===== src/rtl/spart_pkg.sv =====
// ---------------------------------------------------------------------------
// spart_pkg
// Shared definitions for the SPART blocks (receiver, transmitter, bus mux).
//   - I/O address codes decoded from ioaddr
//   - receive FSM state encoding
//   - oversampling constants for the 16x baud tick
// ---------------------------------------------------------------------------
package spart_pkg;

  // Bus register map (ioaddr)
  localparam logic [1:0] IOADDR_DATA   = 2'b00;
  localparam logic [1:0] IOADDR_STATUS = 2'b01;
  localparam logic [1:0] IOADDR_DB_LO  = 2'b10;
  localparam logic [1:0] IOADDR_DB_HI  = 2'b11;

  // brg_en ticks per bit period, and the tick index that lands mid-bit
  // when counting starts at the detected start edge.
  localparam int SPART_OVERSAMPLE = 16;
  localparam int SPART_MID_SAMPLE = 7;

  // Receive FSM states
  typedef enum logic [1:0] {
    RX_IDLE  = 2'b00,
    RX_START = 2'b01,
    RX_DATA  = 2'b10,
    RX_STOP  = 2'b11
  } rx_state_e;

endpackage


===== src/rtl/spart_sync.sv =====
// ---------------------------------------------------------------------------
// spart_sync
// N-stage synchronizer for an asynchronous single-bit input. All stages
// reset to RESET_VAL so an idle-high serial line (or inactive CTS) does not
// look like an edge coming out of reset.
// Ports:
//   clk  in  system clock, rising edge
//   rst  in  asynchronous, active-low reset
//   d    in  asynchronous input
//   q    out synchronized output (STAGES clocks of latency)
// ---------------------------------------------------------------------------
module spart_sync #(
  parameter int   STAGES    = 2,
  parameter logic RESET_VAL = 1'b1
) (
  input  logic clk,
  input  logic rst,
  input  logic d,
  output logic q
);

  logic [STAGES-1:0] sync_q;
  logic [STAGES-1:0] sync_d;

  always_comb begin
    sync_d    = sync_q << 1;
    sync_d[0] = d;
  end

  always_ff @(posedge clk or negedge rst) begin
    if (!rst) begin
      sync_q <= {STAGES{RESET_VAL}};
    end else begin
      sync_q <= sync_d;
    end
  end

  assign q = sync_q[STAGES-1];

endmodule


===== src/rtl/spart_rx.sv =====
// ---------------------------------------------------------------------------
// spart_rx
// SPART serial receiver. Deframes 8N1 async data on rxd (LSB first) using the
// 16x oversample tick brg_en, and holds the byte plus status for the bus.
// Ports:
//   clk          in   system clock, rising edge
//   rst          in   asynchronous, active-low reset
//   brg_en       in   one-clk pulse every 1/16 bit period
//   rxd          in   async serial line, idle high
//   iocs         in   chip select
//   iorw         in   1 = read, 0 = write
//   ioaddr       in   register address (IOADDR_DATA reads the rx byte)
//   rx_data      out  last received byte
//   rda          out  byte available, not yet read
//   framing_err  out  last completed frame had a low stop bit
//   overrun      out  a byte completed while rda was still set
//   dbg_state    out  current receive FSM state (debug/observability)
// ---------------------------------------------------------------------------
module spart_rx
  import spart_pkg::*;
#(
  parameter int DATA_BITS   = 8,
  parameter int SYNC_STAGES = 2
) (
  input  logic                 clk,
  input  logic                 rst,
  input  logic                 brg_en,
  input  logic                 rxd,
  input  logic                 iocs,
  input  logic                 iorw,
  input  logic [1:0]           ioaddr,
  output logic [DATA_BITS-1:0] rx_data,
  output logic                 rda,
  output logic                 framing_err,
  output logic                 overrun,
  output rx_state_e            dbg_state
);

  localparam int TICK_W = $clog2(SPART_OVERSAMPLE);
  localparam int BIT_W  = $clog2(DATA_BITS);

  localparam logic [TICK_W-1:0] TICK_MID  = TICK_W'(SPART_MID_SAMPLE);
  localparam logic [TICK_W-1:0] TICK_LAST = TICK_W'(SPART_OVERSAMPLE - 1);
  localparam logic [BIT_W-1:0]  BIT_LAST  = BIT_W'(DATA_BITS - 1);

  logic rxd_s;
  logic rd_data;

  rx_state_e             state_q, state_d;
  logic [TICK_W-1:0]     tick_q, tick_d;
  logic [BIT_W-1:0]      bit_q, bit_d;
  logic [DATA_BITS-1:0]  shift_q, shift_d;
  logic [DATA_BITS-1:0]  rx_data_q, rx_data_d;
  logic                  rda_q, rda_d;
  logic                  fe_q, fe_d;
  logic                  ovr_q, ovr_d;

  spart_sync #(
    .STAGES    (SYNC_STAGES),
    .RESET_VAL (1'b1)
  ) u_rxd_sync (
    .clk (clk),
    .rst (rst),
    .d   (rxd),
    .q   (rxd_s)
  );

  // Bus handshake: a read of the data register is a single-cycle strobe
  // (rd_data) with no ready/wait. It clears rda and overrun at the next edge.
  // If a frame completes on the same edge, the completion wins: rda stays 1
  // with the new byte, and overrun is 0 because the old byte was consumed by
  // that very read. rx_data and framing_err are never touched by reads.
  assign rd_data = iocs & iorw & (ioaddr == IOADDR_DATA);

  always_comb begin
    state_d   = state_q;
    tick_d    = tick_q;
    bit_d     = bit_q;
    shift_d   = shift_q;
    rx_data_d = rx_data_q;
    fe_d      = fe_q;
    rda_d     = rda_q & ~rd_data;
    ovr_d     = ovr_q & ~rd_data;

    case (state_q)
      RX_IDLE: begin
        // Re-arms on any low sample, including right after a completion
        // in the second half of the stop bit.
        tick_d = '0;
        if (!rxd_s) begin
          state_d = RX_START;
        end
      end

      RX_START: begin
        if (brg_en) begin
          if (tick_q == TICK_MID) begin
            if (rxd_s) begin
              // Line went back high before mid start bit: treat as noise.
              state_d = RX_IDLE;
            end else begin
              state_d = RX_DATA;
              tick_d  = '0;
              bit_d   = '0;
            end
          end else begin
            tick_d = tick_q + TICK_W'(1);
          end
        end
      end

      RX_DATA: begin
        if (brg_en) begin
          if (tick_q == TICK_LAST) begin
            // A full bit period after the mid start sample is mid data bit.
            shift_d = {rxd_s, shift_q[DATA_BITS-1:1]};
            bit_d   = bit_q + BIT_W'(1);
            tick_d  = '0;
            if (bit_q == BIT_LAST) begin
              state_d = RX_STOP;
            end
          end else begin
            tick_d = tick_q + TICK_W'(1);
          end
        end
      end

      RX_STOP: begin
        if (brg_en) begin
          if (tick_q == TICK_LAST) begin
            rx_data_d = shift_q;
            rda_d     = 1'b1;
            fe_d      = ~rxd_s;
            ovr_d     = rda_q & ~rd_data;
            tick_d    = '0;
            state_d   = RX_IDLE;
          end else begin
            tick_d = tick_q + TICK_W'(1);
          end
        end
      end

      default: begin
        state_d = RX_IDLE;
        tick_d  = '0;
      end
    endcase
  end

  always_ff @(posedge clk or negedge rst) begin
    if (!rst) begin
      state_q   <= RX_IDLE;
      tick_q    <= '0;
      bit_q     <= '0;
      shift_q   <= '0;
      rx_data_q <= '0;
      rda_q     <= 1'b0;
      fe_q      <= 1'b0;
      ovr_q     <= 1'b0;
    end else begin
      state_q   <= state_d;
      tick_q    <= tick_d;
      bit_q     <= bit_d;
      shift_q   <= shift_d;
      rx_data_q <= rx_data_d;
      rda_q     <= rda_d;
      fe_q      <= fe_d;
      ovr_q     <= ovr_d;
    end
  end

  assign rx_data     = rx_data_q;
  assign rda         = rda_q;
  assign framing_err = fe_q;
  assign overrun     = ovr_q;
  assign dbg_state   = state_q;

endmodule


===== config.mk =====
export PLATFORM = ihp-sg13g2
export DESIGN_NAME = spart_rx
export DESIGN_NICKNAME = d
export VERILOG_FILES = /design/src/rtl/spart_pkg.sv /design/src/rtl/spart_sync.sv /design/src/rtl/spart_rx.sv
export SDC_FILE = /design/constraint.sdc
export NUM_CORES = 1
export LEC_CHECK = 0
export ABC_AREA = 1
export BUFFER_PORTS_ARGS = -buffer_cell sg13g2_buf_2
export CAP_MARGIN = 20
export CORE_MARGIN = 20
export CORE_UTILIZATION = 27
export DETAILED_ROUTE_END_ITERATION = 12
export GPL_ROUTABILITY_DRIVEN = 0
export PLACE_DENSITY_LB_ADDON = 0.2
export SETUP_SLACK_MARGIN = 0.4
export SLEW_MARGIN = 20
export SYNTH_ARGS = -nofsm -noshare
export SYNTH_HDL_FRONTEND = slang
export SYNTH_SLANG_ARGS = --single-unit

===== constraint.sdc =====
create_clock -name clk -period 1.95 [get_ports clk]
set_clock_uncertainty 0.05 [all_clocks]
set_input_delay 0.0975 -clock clk [delete_from_list [all_inputs] [get_ports clk]]
set_output_delay 0.0975 -clock clk [all_outputs]
set_load 0.05 [all_outputs]

==> key figures, run 1 <==
Layout
  – Fin nets: roughly 210
  – Finished Layout Cells: 205
  – Core Util, Final: 31.9%
  – Area growth syn-to-layout: 14.0%
  – Commonest cells after routing, fill and taps aside: 49 x nand2_1, 30 x dfrbpq_1, 24 x o21ai_1, 20 x inv_1, 20 x buf_2
  – Final instance area: slightly below 0.003 sq mm
  – Commonest non-fill, non-tap cell in the layout: nand2_1
  – # diodes: 0
  – Share of layout cells above drive strength 1: 16.6%

Setup path
  – Crit path DAT: 1350 ps
  – Nature of the critical path endpoint: register
  – Crit path max fanout: 8
  – Critical Path Start Type: register
  – Worst EP required: 1990 ps
  – Crit path kind: reg -> reg

STA
  – Setup TNS: 0 ps
  – RSZ-0062 raised after global routing: no
  – Slew of the pin with the lowest slew margin: ~340 ps
  – Max Freq: ~760 MHz
  – Slew headroom: a little under nine tenths
  – Tmin final: 1320 ps
  – Count of final setup violators: 0
  – Final hold viol count: 0
  – Hold_ws: 91.7 ps
  – Final worst setup slack: 632 ps
  – Tcrit/Tclk final: 67.6%
  – Max Transition Viols Final: 0
  – Max-fanout violation count: 0

CTS
  – Post-CTS sizing: 0
  – CTS sink cnt: 30
  – Clk buf depth: 2
  – CTS tree: done
  – Clk Latency, worst-skew pair: 220 ps
  – Root Buffer: buf_4
  – CTS Buf Count: 9
  – Clk slew on worst S/H paths: 40 ps
  – H-Tree Depth: 3
  – Post-CTS Repair Setup Buffers: 0

Drt
  – First-pass DRT Iterations: 4
  – DRT iter0 DRCs: 45
  – Avg WL per Cell: 20.1 um
  – Vias per cell: 5.40
  – ANT nets after route: 0
  – Via count: 1106
  – # DRC: 0
  – WL final: 4110 um

Placement
  – Placed cell area: 0.00275 sq mm
  – I/O Buffers: 20
  – Place WS: 610 ps
  – Detailed placer's ending HPWL: slightly above 3000 um
  – Dpl cells: 192

Yosys
  – FF+latch count, synth: 30
  – Post-synthesis cell count: about 170
  – Sequential area share after synthesis: 57.2%
  – Post-Syn Area: 0.00257 sq mm
  – Avg Cell Area, Syn: 15.3 sq um
  – Synth Warn #: 1
  – Syn Nets: roughly 180
  – Unique masters post-synth: 20

Power
  – Tot Pwr: 1.53 mW
  – Worst vdd ir: 0.00357 V
  – Static leakage: 394 nW
  – Power Dens Cells: 522 mW/mm^2

GRT
  – Largest net degree at the start of global routing: 9
  – GRT Overall Usage: 3.20%
  – Initial antenna violation count: 0
  – Vias in the first global route: 1197
  – Global-route wire length before repair: 6750 um
  – Remaining Overflow, GRT: 0

Run
  – Max capacitance violation total: 0

Floorplan
  – Row count: 25
  – Die H: 138 um
  – Starting Density: 28.0%
  – Core area: slightly above 0.009 sq mm
  – Die extent in x: 138 um
  – # IOs: 21
  – Tap Count: 0
  – Die area: about 0.019 sq mm

Hold path
  – Hold Crit Class: in -> reg

Status
  – Run status: complete, no violations
==> per-layer routing <==
layer	vias to the layer above	global-route usage, %	wire length [um]
Metal2	478	8.19	2280
Metal4	0	0	0
Metal1	628	-	-
Metal5	-	0	0
Metal3	0	5.01	1830
==> cell type report <==
class | count | area [sq um]
Inverter | 20 | 116
Timing Repair Buffer | 31 | 279
Sequential cell | 30 | 1470
Clock buffer | 9 | 131
Fill cell | 638 | 6240
Multi-Input combinational cell | 113 | 920
Clock inverter | 2 | 10.9
==> flip-flops by register name, indices dropped and copies added, names as in the netlist <==
name and flops:
tick_q 4, rda 1, u_rxd_sync.sync_q 2, shift_q 8, rx_data 8, framing_err 1, overrun 1, dbg_state 2
bit_q 3
==> worst max-delay path: stages (launching register included) <==
cell      delay [ps]
dfrbpq_1         220
nand3_1          160
nor2_2           110
nand4_1          310
buf_1            210
o21ai_1          110
==> final timing paths <==
check                                          startpoint  slack [ps]                              to  depth (start not counted)
max                                 tick_q[0]$_DFFE_PN0P_         630               overrun$_DFF_PN0_                          5
min                                                brg_en          90          shift_q[7]$_DFFE_PN0P_                          3
max reg2reg                         tick_q[0]$_DFFE_PN0P_         630               overrun$_DFF_PN0_                          5
min reg2reg                u_rxd_sync.sync_q[0]$_DFF_PN1_         150  u_rxd_sync.sync_q[1]$_DFF_PN1_                          0
max in group asynchronous                             rst         950           tick_q[0]$_DFFE_PN0P_                          4
min in group asynchronous                             rst         370          shift_q[5]$_DFFE_PN0P_                          2
==> synth_stat cells (all sizes together) <==
library cell | instances | share of area, %
a21oi | 2 | 0.71
a22oi | 1 | 0.42
and2 | 1 | 0.35
buf | 5 | 2.4
dfrbpq | 30 | 57
inv | 20 | 4.5
nand2 | 50 | 14
nand2b | 2 | 0.71
nand3 | 9 | 3.2
nand4 | 1 | 0.42
nor2 | 19 | 5.7
nor2b | 1 | 0.35
nor3 | 2 | 0.71
o21ai | 24 | 8.5
xnor2 | 1 | 0.57
==> timing repair <==
| item | 4_1_cts | 5_1_grt |
|---|---|---|
| endpoints found under the setup margin | 0 | 0 |
| hold endpoints to repair | 2 | 0 |
| hold buffers | 2 | 0 |
==> cells by family after synthesis <==
group	share of synthesized area [%]
AND/OR/NAND/NOR	25.7
flip-flops	57.2
AO/OA/AOI/OAI	9.61
buffers and inverters	6.93
XOR/XNOR	0.565
==> power breakdown <==
group / total, mW / switching, mW / internal, mW
logic: 0.268 / 0.175 / 0.0933
clock network: 0.320 / 0.148 / 0.171
registers: 0.940 / 0.0341 / 0.906
total: 1.53 / 0.357 / 1.17
No activity file was read; power rests on OpenSTA's default activity.
==> run 2: changes to the inputs <==
==> constraint.sdc (replaced) <==
create_clock -name clk -period 1.3 [get_ports clk]
set_clock_uncertainty 0.05 [all_clocks]
set_input_delay 0.065 -clock clk [delete_from_list [all_inputs] [get_ports clk]]
set_output_delay 0.065 -clock clk [all_outputs]
set_load 0.05 [all_outputs]
==> key figures, run 2 (synthesis gave the netlist of run 1 again) <==
Status
  – Run status: complete, no violations

Run
  – Max capacitance violation total: 0 (unchanged)

Floorplan
  – Starting Density: 28.0% (unchanged)
  – # IOs: 21 (unchanged)
  – Tap Count: 0 (unchanged)
  – Die H: 138 um (unchanged)
  – Row count: 25 (unchanged)
  – Die extent in x: 138 um (unchanged)
  – Core area: 0.00916 sq mm (unchanged)
  – Die area: 0.0189 sq mm (unchanged)

CTS
  – Clk Latency, worst-skew pair: 220 ps (about the same)
  – H-Tree Depth: 3 (unchanged)
  – Clk slew on worst S/H paths: 40 ps (about the same)
  – CTS tree: done
  – CTS sink cnt: 30 (unchanged)
  – CTS Buf Count: 9 (unchanged)
  – Clk buf depth: 2 (unchanged)
  – Root Buffer: buf_4

Layout
  – # diodes: 0 (unchanged)
  – Commonest non-fill, non-tap cell in the layout: nand2_1
  – Commonest cells after routing, fill and taps aside: 36 x nand2_1, 28 x buf_2, 26 x buf_1, 25 x dfrbpq_1, 24 x o21ai_1
  – Final instance area: 0.00328 sq mm (+12%)
  – Fin nets: 237 (+11%)
  – FF+latch area: 0.00148 sq mm (+0.62%)
  – Area of the multi-input gates: 1000 sq um (+8.7%)
  – # fillers: 602 (-5.6%)
  – Share of layout cells above drive strength 1: 31.6% (+15 points)
  – Core Util, Final: 35.8% (+3.8 points)
  – Area growth syn-to-layout: 27.7%

Setup path
  – Worst R2R Setup Slack: 280 ps (-350 ps)
  – Crit path max fanout: 4 (-4)
  – Crit path kind: reg -> reg
  – CP peak stage delay: 190 ps (-120 ps)
  – Worst EP required: 1360 ps (-630 ps)
  – Crit path DAT: 1070 ps (-280 ps)
  – Critical Path Start Type: register
  – CP Buf/Inv Count: 1 (unchanged)
  – CP most frequent cell: nor2_2
  – Worst r2r src: tick_q[1]$_DFFE_PN0P_
  – Crit-path leading delay family: simple AND/OR/NAND/NOR gates
  – Reg2Reg Depth: 8 (+3)
  – Slowest-stage cell, CP: dfrbpq_2
  – CP cell instances: nand3_1 > buf_1 > nor2_2 > nor2_2 > nor2_2 > nand2_2 > nand2_1 > nand2_1
  – Nature of the critical path endpoint: register
  – Worst r2r dst: bit_q[0]$_DFFE_PN0P_

STA
  – Slew headroom: 90.4% (+4.0 points)
  – RSZ-0062 raised after global routing: yes
  – Final worst setup slack: 284 ps (-348 ps)
  – Max-fanout violation count: 0 (unchanged)
  – Max Freq: 984 MHz (+30%)
  – Slew of the pin with the lowest slew margin: 241 ps (-101 ps)
  – Max Transition Viols Final: 0 (unchanged)
  – Count of final setup violators: 0 (unchanged)
  – Final hold viol count: 0 (unchanged)
  – Setup TNS: 0 ps (unchanged)
  – Tcrit/Tclk final: 78.1% (+11 points)
  – Tmin final: 1020 ps (-302 ps)

Power
  – Static leakage: 381 nW (-3.2%)
  – Worst vdd ir: 0.00475 V (+33%)
  – Power Dens Cells: 779 mW/mm^2 (+49%)

GRT
  – GRT Overall Usage: 3.37% (+0.17 points)
  – Vias in the first global route: 1272 (+6.3%)
  – Global-route wire length before repair: 7140 um (+5.9%)
  – Remaining Overflow, GRT: 0 (unchanged)
  – Initial antenna violation count: 0 (unchanged)
  – Largest net degree at the start of global routing: 9 (unchanged)

Drt
  – Avg WL per Cell: 19.2 um (-4.4%)
  – First-pass DRT Iterations: 4 (unchanged)
  – # DRC: 0 (unchanged)
  – Via count: 1241 (+12%)
  – Vias per cell: 5.30 (-1.7%)
  – WL final: 4490 um (+9.1%)
  – ANT nets after route: 0 (unchanged)
  – DRT iter0 DRCs: 64 (+42%)

Placement
  – Placed cell area: 0.00281 sq mm (+2.0%)
  – Place WS: 138 ps (-473 ps)
  – I/O Buffers: 20 (unchanged)
  – Detailed placer's ending HPWL: 3080 um (-0.92%)

Hold path
  – Hold Crit Class: in -> async
==> run 2: changes by cell type in the layout (fill, tap and decap cells not counted), moves of 4 or more <==
cell      delta
nor2_1       -7
buf_2        +8
dfrbpq_1     -5
nand2_2     +13
nor2_2       +7
nand2_1     -13
buf_1       +17
buf_4        +4
dfrbpq_2     +5
==> run 2: what timing repair did <==
action	CTS	global route
gates resized for setup	16	12
cloned	0	0
setup buffers	13	10
setup endpoints to repair	28	28
endpoints found under the hold margin	1	0
hold buffers	1	0
pin swaps	9	9
==> run 2: power breakdown <==
group	switching (mW)	total, mW	internal [mW]
logic	0.349	0.606	0.257
clock network	0.233	0.534	0.300
registers	0.0443	1.41	1.37
==> run 2: metrics by stage <==
| stage | total power [mW] | hold slack [ps] | cells |
|---|---|---|---|
| 2_1_floorplan | 1.75 | 65.8 | 168 |
| 3_3_place_gp | 1.87 | 124 | 194 |
| 3_5_place_dp | 1.87 | 124 | 194 |
| 4_1_cts | 2.52 | 14.7 | 224 |
| 5_1_grt | 2.69 | 9.83 | 234 |
| 6_report | 2.56 | 16.8 | 234 |
==> run 2: cell type report <==
| cell class | count | area share, % |
|---|---|---|
| timing repair buffer | 55 | 15.4 |
| multi-input combinational | 113 | 30.5 |
| clock inverter | 2 | 0.332 |
| inverter | 20 | 3.60 |
| clock buffer | 14 | 5.09 |
| sequential | 30 | 45.1 |
==> run 2: how the worst max path moves through the flow <==
stage | from | end | slack [ps] | depth (start not counted)
5_1_grt | tick_q[1]$_DFFE_PN0P_ | bit_q[0]$_DFFE_PN0P_ | 190 | 8
3_3_place_gp | tick_q[0]$_DFFE_PN0P_ | rx_data[5]$_DFFE_PN0P_ | 200 | 5
2_1_floorplan | dbg_state[1]$_DFFE_PN0P_ | shift_q[7]$_DFFE_PN0P_ | 350 | 6
4_1_cts | tick_q[2]$_DFFE_PN0P_ | rx_data[3]$_DFFE_PN0P_ | 270 | 6
3_5_place_dp | tick_q[0]$_DFFE_PN0P_ | rx_data[5]$_DFFE_PN0P_ | 140 | 5
6_report | tick_q[1]$_DFFE_PN0P_ | bit_q[0]$_DFFE_PN0P_ | 280 | 8
==> run 2: routing by layer <==
metal   global-route usage [%]  routed length (um)  share of wire, %
Metal2                    8.44                2400                54
Metal5                       0                   0                 0
Metal4                       0                  73               1.6
Metal3                    5.41                2010                45
==> run 3: changes to the inputs <==
==> constraint.sdc (replaced) <==
create_clock -name clk -period 0.91 [get_ports clk]
set_clock_uncertainty 0.05 [all_clocks]
set_input_delay 0.0455 -clock clk [delete_from_list [all_inputs] [get_ports clk]]
set_output_delay 0.0455 -clock clk [all_outputs]
set_load 0.05 [all_outputs]
==> key figures, run 3 (synthesis gave the netlist of run 1 again) <==
STA
  – Max-fanout violation count: 0 (unchanged)
  – Count of final setup violators: 28 (+28)
  – Max Transition Viols Final: 0 (unchanged)
  – Slew of the pin with the lowest slew margin: 189 ps (-51.5 ps)
  – Final hold viol count: 0 (unchanged)
  – Tmin final: 1010 ps (-5.63 ps)
  – Slew headroom: 92.4% (+2.1 points)
  – RSZ-0062 raised after global routing: yes
  – Max Freq: 990 MHz (+0.56%)
  – Tcrit/Tclk final: 111% (+33 points)
  – Final worst setup slack: -100 ps (-384 ps)

Drt
  – Vias per cell: 4.96 (-6.5%)
  – First-pass DRT Iterations: 3 (-1)
  – WL Metal2: 2570 um (+7.0%)
  – DRT iter0 DRCs: 53 (-17%)
  – Via count: 1250 (+0.73%)
  – Avg WL per Cell: 18.2 um (-5.1%)
  – ANT nets after route: 0 (unchanged)
  – Metal4 routed WL: 26 um (-64%)
  – Routed wl Metal3: 1990 um (-1.2%)
  – # DRC: 0 (unchanged)
  – WL final: 4590 um (+2.2%)

Placement
  – Detailed placer's ending HPWL: 3300 um (+7.4%)
  – I/O Buffers: 20 (unchanged)
  – Dpl cells: 215 (+11%)
  – Placed cell area: 0.00303 sq mm (+8.0%)

Power
  – Worst vdd ir: 0.0107 V (+130%)
  – Power Dens Cells: 1040 mW/mm^2 (+33%)
  – Static leakage: 360 nW (-5.5%)
  – Tot Pwr: 3.84 mW (+50%)

Floorplan
  – Die extent in x: 138 um (unchanged)
  – Die H: 138 um (unchanged)
  – Tap Count: 0 (unchanged)
  – # IOs: 21 (unchanged)
  – Starting Density: 28.0% (unchanged)
  – Row count: 25 (unchanged)
  – Core area: 0.00916 sq mm (unchanged)
  – Die area: 0.0189 sq mm (unchanged)

GRT
  – Routing usage on Metal4: 0% (unchanged)
  – Vias in the first global route: 1312 (+3.1%)
  – Initial antenna violation count: 0 (unchanged)
  – Largest net degree at the start of global routing: 9 (unchanged)
  – GR peak layer: Metal2
  – GRT Overall Usage: 3.50% (+0.13 points)
  – Global-route wire length before repair: 7470 um (+4.6%)
  – Routing usage on Metal2: 8.68% (+0.25 points)
  – Remaining Overflow, GRT: 0 (unchanged)
  – GRT Metal3 Usage: 5.67% (+0.26 points)

Setup path
  – Worst r2r dst: framing_err$_DFFE_PN0P_
  – Worst r2r src: tick_q[2]$_DFFE_PN0P_
  – Critical Path Start Type: register
  – Reg2Reg Depth: 6 (-2)
  – Worst setup path start: tick_q[2]$_DFFE_PN0P_
  – Crit path DAT: 1040 ps (-30 ps)
  – Worst R2R Setup Slack: -100 ps (-380 ps)
  – Nature of the critical path endpoint: register
  – Crit path max fanout: 7 (+3)
  – Worst EP required: 940 ps (-420 ps)
  – Crit path kind: reg -> reg

Status
  – Failing checks: setup timing
  – Run status: finished with violations

Layout
  – Share of layout cells above drive strength 1: 31.7% (+0.12 points)
  – Final instance area: 0.00370 sq mm (+13%)
  – Fin nets: 255 (+7.6%)
  – Finished Layout Cells: 252 (+7.7%)
  – Commonest cells after routing, fill and taps aside: 44 x buf_1, 39 x nand2_1, 24 x o21ai_1, 18 x inv_1, 16 x buf_8
  – # diodes: 0 (unchanged)
  – Commonest non-fill, non-tap cell in the layout: buf_1
  – FF+latch area: 0.00150 sq mm (+1.2%)
  – # fillers: 609 (+1.2%)
  – Area of the multi-input gates: 978 sq um (-2.2%)
  – Core Util, Final: 40.4% (+4.6 points)
  – Area growth syn-to-layout: 44.2%

CTS
  – Clk slew on worst S/H paths: 40 ps (about the same)
  – CTS sink cnt: 30 (unchanged)
  – Clk Latency, worst-skew pair: 210 ps (about the same)
  – Root Buffer: buf_4
  – Clk buf depth: 2 (unchanged)
  – CTS tree: done
  – CTS Buf Count: 9 (unchanged)
  – H-Tree Depth: 3 (unchanged)

Hold path
  – Hold Crit Class: in -> async

Run
  – Max capacitance violation total: 0 (unchanged)
-- run 3: area by class of cell --
type,count,share of cell area (%)
Sequential cell,30,40.4
Multi-Input combinational cell,113,26.4
Timing Repair Buffer,73,25.1
Clock buffer,14,4.51
Inverter,20,3.23
Clock inverter,2,0.294
-- run 3: routing by layer --
metal	share of wire (%)	up-vias
Metal1	-	725
Metal2	56	523
Metal3	43	2
Metal4	0.57	0
Metal5	0	-
-- run 3: where the power goes --
group | switching (mW) | internal (mW)
logic | 0.511 | 0.543
clock network | 0.330 | 0.429
registers | 0.0710 | 1.96
total | 0.912 | 2.93
-- run 3: stage by stage --
step | TNS (ps) | worst slack [ps] | hold slack (ps)
final | -1430 | -100 | 6.48
after floorplan | -697 | -38.9 | 46.3
after global routing | -3430 | -170 | 1.06
after detailed placement | -976 | -64.5 | 104
after CTS | -1180 | -78.9 | 5.22
after global placement | -764 | -64.7 | 106
-- run 3: how the worst max path moves through the flow --
stage	to	slack [ps]	depth (start not counted)
6_report	framing_err$_DFFE_PN0P_	-100	6
5_1_grt	rx_data[5]$_DFFE_PN0P_	-170	6
4_1_cts	rx_data[6]$_DFFE_PN0P_	-80	6
3_5_place_dp	overrun$_DFF_PN0_	-60	6
3_3_place_gp	rx_data[6]$_DFFE_PN0P_	-60	6
2_1_floorplan	shift_q[7]$_DFFE_PN0P_	-40	6
-- run 3: what timing repair did --
item                                    CTS  global route
hold buffers                              1             0
pin swaps                                 9            14
gates resized for setup                  47             7
endpoints found under the setup margin   41            41
hold endpoints to repair                  1             0
setup buffers                            13             7
-- run 3: critical path, cell delays in order (launching register included) --
cell      delay [ps]
dfrbpq_1         180
nand3_1          130
nor2_2           110
nand4_1          110
buf_4            120
buf_8             90
o21ai_1           80
